[config.mk]
export PLATFORM = asap7
export DESIGN_NAME = sync_fifo_param
export DESIGN_NICKNAME = d
export VERILOG_FILES = /design/src/rtl/fifo_pkg.sv /design/src/rtl/fifo_mem_2p.sv /design/src/rtl/sync_fifo_param.sv
export SDC_FILE = /design/constraint.sdc
export NUM_CORES = 1
export LEC_CHECK = 0
export ABC_AREA = 1
export BUFFER_PORTS_ARGS = -buffer_cell BUFx2_ASAP7_75t_R
export CAP_MARGIN = 5
export CORE_MARGIN = 1.2
export CORE_UTILIZATION = 45
export CORNER = TC
export DETAILED_ROUTE_END_ITERATION = 7
export GPL_TIMING_DRIVEN = 1
export HOLD_SLACK_MARGIN = 5.0
export SLEW_MARGIN = 25
export SYNTH_ARGS = -nofsm -noshare
export SYNTH_HDL_FRONTEND = slang
export SYNTH_HIERARCHICAL = 1
export SYNTH_MINIMUM_KEEP_SIZE = 0
export SYNTH_SLANG_ARGS = --single-unit
[constraint.sdc]
# times in ps, capacitances in fF
create_clock -name clk -period 470 [get_ports clk]
set_input_delay 70.5 -clock clk [delete_from_list [all_inputs] [get_ports clk]]
set_output_delay 70.5 -clock clk [all_outputs]
set_load 2 [all_outputs]
[src/rtl/fifo_pkg.sv]
// Shared helpers and types for the parametrised synchronous FIFO family.
// Width helpers and the depth legality check are used by sync_fifo_param.
package fifo_pkg;

  function automatic int width_for(input int n);
    return (n <= 2) ? 1 : $clog2(n);
  endfunction

  function automatic bit is_pow2(input int n);
    return (n >= 2) && ((n & (n - 1)) == 0);
  endfunction

  // Pointer/count types for the default 16-entry configuration.
  typedef logic [width_for(16)-1:0]     ptr16_t;
  typedef logic [width_for(16 + 1)-1:0] cnt16_t;

endpackage

[src/rtl/fifo_mem_2p.sv]
// Simple dual-port register array: one write port, one registered read port.
// The read register clears on reset so in-flight reads are discarded.
module fifo_mem_2p #(
  parameter int DATA_W = 32,
  parameter int DEPTH  = 16,
  localparam int PTR_W = fifo_pkg::width_for(DEPTH)
) (
  input  logic              clk,
  input  logic              reset,
  input  logic              we,
  input  logic [PTR_W-1:0]  waddr,
  input  logic [DATA_W-1:0] wdata,
  input  logic              re,
  input  logic [PTR_W-1:0]  raddr,
  output logic [DATA_W-1:0] rdata
);

  logic [DATA_W-1:0] mem [DEPTH];

  always_ff @(posedge clk) begin
    if (we) mem[waddr] <= wdata;
  end

  // A same-edge write to raddr (full with read+write) returns the old entry.
  always_ff @(posedge clk) begin
    if (reset)   rdata <= '0;
    else if (re) rdata <= mem[raddr];
  end

endmodule

[src/rtl/sync_fifo_param.sv]
// Parametrised synchronous FIFO with almost flags, read-valid strobe and
// sticky overflow/underflow. All status is decoded from registered state.
module sync_fifo_param
  import fifo_pkg::*;
#(
  parameter int DATA_W   = 32,
  parameter int DEPTH    = 16,
  parameter int AF_LEVEL = DEPTH - 2,
  parameter int AE_LEVEL = 2,
  localparam int PTR_W   = width_for(DEPTH),
  localparam int CNT_W   = width_for(DEPTH + 1)
) (
  input  logic              clk,
  input  logic              reset,
  input  logic              w_en,
  input  logic [DATA_W-1:0] data_in,
  input  logic              r_en,
  output logic [DATA_W-1:0] data_out,
  output logic              rd_valid,
  output logic              empty,
  output logic              full,
  output logic              almost_empty,
  output logic              almost_full,
  output logic [CNT_W-1:0]  count,
  output logic              overflow,
  output logic              underflow
);

  localparam bit DEPTH_OK = is_pow2(DEPTH);

  if (!DEPTH_OK) begin : g_bad_depth
    $error("sync_fifo_param: DEPTH must be a power of 2 and >= 2");
  end

  localparam logic [CNT_W-1:0] DEPTH_C = CNT_W'(DEPTH);
  localparam logic [CNT_W-1:0] AF_C    = CNT_W'(AF_LEVEL);
  localparam logic [CNT_W-1:0] AE_C    = CNT_W'(AE_LEVEL);

  logic [PTR_W-1:0] wr_ptr;
  logic [PTR_W-1:0] rd_ptr;
  logic             wr_acc;
  logic             rd_acc;

  assign empty        = (count == '0);
  assign full         = (count == DEPTH_C);
  assign almost_empty = (count <= AE_C);
  assign almost_full  = (count >= AF_C);

  // Writing while full is legal only alongside an accepted read.
  assign wr_acc = w_en & (~full | r_en);
  assign rd_acc = r_en & ~empty;

  always_ff @(posedge clk) begin
    if (reset) begin
      wr_ptr    <= '0;
      rd_ptr    <= '0;
      count     <= '0;
      rd_valid  <= 1'b0;
      overflow  <= 1'b0;
      underflow <= 1'b0;
    end else begin
      if (wr_acc) wr_ptr <= wr_ptr + PTR_W'(1);
      if (rd_acc) rd_ptr <= rd_ptr + PTR_W'(1);
      case ({wr_acc, rd_acc})
        2'b10:   count <= count + CNT_W'(1);
        2'b01:   count <= count - CNT_W'(1);
        default: count <= count;
      endcase
      rd_valid  <= rd_acc;
      overflow  <= overflow  | (w_en & ~wr_acc);
      underflow <= underflow | (r_en & empty);
    end
  end

  fifo_mem_2p #(
    .DATA_W (DATA_W),
    .DEPTH  (DEPTH)
  ) u_mem (
    .clk   (clk),
    .reset (reset),
    .we    (wr_acc),
    .waddr (wr_ptr),
    .wdata (data_in),
    .re    (rd_acc),
    .raddr (rd_ptr),
    .rdata (data_out)
  );

endmodule

==> flow_summary.yaml <==
yosys:
  synth_area_per_cell_um2: 0.130
  yosysWarnings: 33
  synthesis.nets: 3148
  synth_area_leaders: "DFFHQNx1, NOR2x1, AO21x1, AOI21x1, OAI21x1"
  synth_common_cells: "NOR2x1, DFFHQNx1, AO21x1"
  ys_types: 34
  synth.largest_area_cell: "DFFHQNx1"
  synth_area_um2: 405
  ys_ff_latch: 560
  synth_ff_type: "DFFHQNx1"
  yosysSeqAreaShare_pct: 40.4
  async_flop_share_pct: 0
  synth.most_common_cell: "NOR2x1"
  synth_cells: 3110
  synth_top_area_share_pct: 40.4
route:
  wl_m3_um: 4190
  wl_m2_um: 3560
  wirelength_um: 8410
  drc: 0
  first_pass_iters: 4
  drtIter0Drc: 434
  dr_wl_m4_um: 438
  wl_per_cell_um: 2.52
  drt-vias-per-instance: 7.36
  ant_nets: 0
  vias: 24500
timing:
  worst_clock_skew_ps: 9.26
  worst_slew_pin_slew_ps: 326
  relSlewSlack_pct: -1.78
  rsz0062_at_grt: "no"
  layout_setup_ws_ps: 33.3
  final-setup-viol-count: 0
  fin_crit_sh_pct: 92.9
  period_minus_slack_ps: 437
  setup_tns_ps: 0
  hold_viol: 0
  slew_viol_final: 18
  max_freq_mhz: 2290
floorplanning:
  dieArea_um2: 1050
  io_pins: 80
  rows: 110
  initial_core_util_pct: 45.5
  die_h_um: 32.4
  core_um2: 889
  die_w_um: 32.4
cts:
  tritoncts: "built"
  cts_buffer_depth: 3
  root_buffer: "BUFx8"
  hold_buffers: 0
  cts_inserted_buffers: 34
  cts_setup_buffers: 0
  ctsResizeCount: 0
  insertion_delay_ps: 95
  cts_sinks: 560
  htreeDepth: 2
  path_clk_slew_ps: 17
final_layout:
  diodes: 0
  nets: 3070
  multi_input_area_um2: 198
  layout.filler_cells: 4357
  regArea_um2: 163
  instances_no_fill: 3332
  final_layout_size_suffix_gt1_share_pct: 15.2
  area_growth_pct: 1.81
setup_path:
  crit_path_max_fanout: 82
  critical_path_class: "reg -> reg"
  crit_required_ps: 546
  critPathArrivalTime_ps: 512
  startpoint_type: "flip-flop"
  cp-end-kind: "flip-flop"
global_routing:
  grt_pass1_vias: 22900
  grt_pass1_wl_um: 12700
  grt_usage_pct: 9.55
  grt_max_degree: 83
  grt-ovfl-total: 0
placement:
  io_buffers: 79
  place_hpwl_um: 5130
  place_inst: 3272
  gp_congestion: 0.545
  preCtsSetupSlack_ps: 77.4
status:
  violations: "slew limit"
  run_status: "complete, but fails checks"
flow_run:
  cap_violations: 0
pwr:
  power.total_w: 0.00524
  p_leak_nw: 364
  max-vdd-ir-drop_mv: 4.19
  power_density_nw_per_um2: 12700
hold_path:
  hp-class: "in -> reg"
## cell families after synthesis
group,after synthesis,synth area share [%]
buf+inv,544,10.6
xor+xnor,2,0.0829
compound gates,1135,29.8
simple gates,867,19.0
fa+ha+maj,2,0.101
flops,560,40.4
## path summary, 6_finish.rpt
| path | end | slack (ps) | cells past startpoint | startpoint |
|---|---|---|---|---|
| worst max-delay path | u_mem/rdata[4]$_SDFFE_PP0P_ | 33 | 8 | rd_ptr[0]$_SDFFE_PP0P_ |
| worst min register to register | u_mem/rdata[8]$_SDFFE_PP0P_ | 66 | 2 | u_mem/rdata[8]$_SDFFE_PP0P_ |
| worst max register to register | u_mem/rdata[4]$_SDFFE_PP0P_ | 33 | 8 | rd_ptr[0]$_SDFFE_PP0P_ |
| worst min-delay path | underflow$_SDFF_PP0_ | 18 | 3 | r_en |
## metal layers
layer	vias to the layer above	part of all wire (%)	track usage, %
M3	825	50	20.2
M5	0	2.7	1.84
M1	9884	-	-
M6	0	0	0
M4	123	5.2	1.24
M7	-	0	0
M2	13700	42	22.9
## layout by cell type, fill, tap and decap left out, types with 2 or more instances in the layout
| cell type | count |
|---|---|
| INVx8 | 2 |
| BUFx24 | 5 |
| BUFx4f | 4 |
| BUFx2 | 85 |
| AND2x2 | 34 |
| DFFHQNx1 | 560 |
| BUFx6f | 33 |
| BUFx16f | 29 |
| INVx1 | 269 |
| INVx2 | 5 |
| INVx3 | 8 |
| OAI21x1 | 154 |
| BUFx3 | 30 |
| AO21x2 | 112 |
| BUFx8 | 5 |
| BUFx10 | 7 |
| NAND2x2 | 5 |
| AND3x4 | 2 |
| FAx1 | 2 |
| OR3x1 | 12 |
| AO21x1 | 465 |
| AND3x1 | 18 |
| NOR2x1 | 585 |
| NAND2x1 | 133 |
| AOI21x1 | 327 |
| AOI211x1 | 64 |
| OR2x2 | 65 |
| NOR2x2 | 5 |
| AND3x2 | 5 |
| OA21x2 | 13 |
| INVx4 | 4 |
## area by class of cell
class                   count  share of cell area, %
well taps                 276                   1.95
flip-flops and latches    560                   39.6
multi-input cells        2006                   48.2
inverters                 284                   3.14
clock buffers              52                   3.31
clock inverters             8                  0.340
repair buffers            146                   3.46
## flip-flops by register name, summed over array words and instances, names as in the netlist
register,count
rd_valid,1
count,5
u_mem/rdata,32
u_mem/mem,512
rd_ptr,4
overflow,1
underflow,1
wr_ptr,4
## where the power goes
group          total (W)  internal [W]  switching, W
registers        0.00210       0.00189      0.000207
logic            0.00199      0.000846       0.00114
clock network    0.00115      0.000622      0.000527
total            0.00524       0.00336       0.00188
## critical path, stage by stage (launching register included)
cell and delay [ps]:
DFFHQNx1 66, INVx4 37, BUFx10 55, OR2x2 66
NAND2x1 17, NAND2x1 13, AOI21x1 16, AOI21x1 15
AOI21x1 17
## per-stage QoR
step | area (µm²) | utilization [%] | hold slack (ps)
after CTS | 412 | 46.4 | 10.4
after detailed placement | 397 | 44.7 | 66.4
after global routing | 412 | 46.4 | 11.2
after floorplan | 405 | - | 62.5
final | 412 | 46.4 | 18.4
after global placement | 397 | 44.7 | 66.6
No activity file was read; power rests on OpenSTA's default activity.
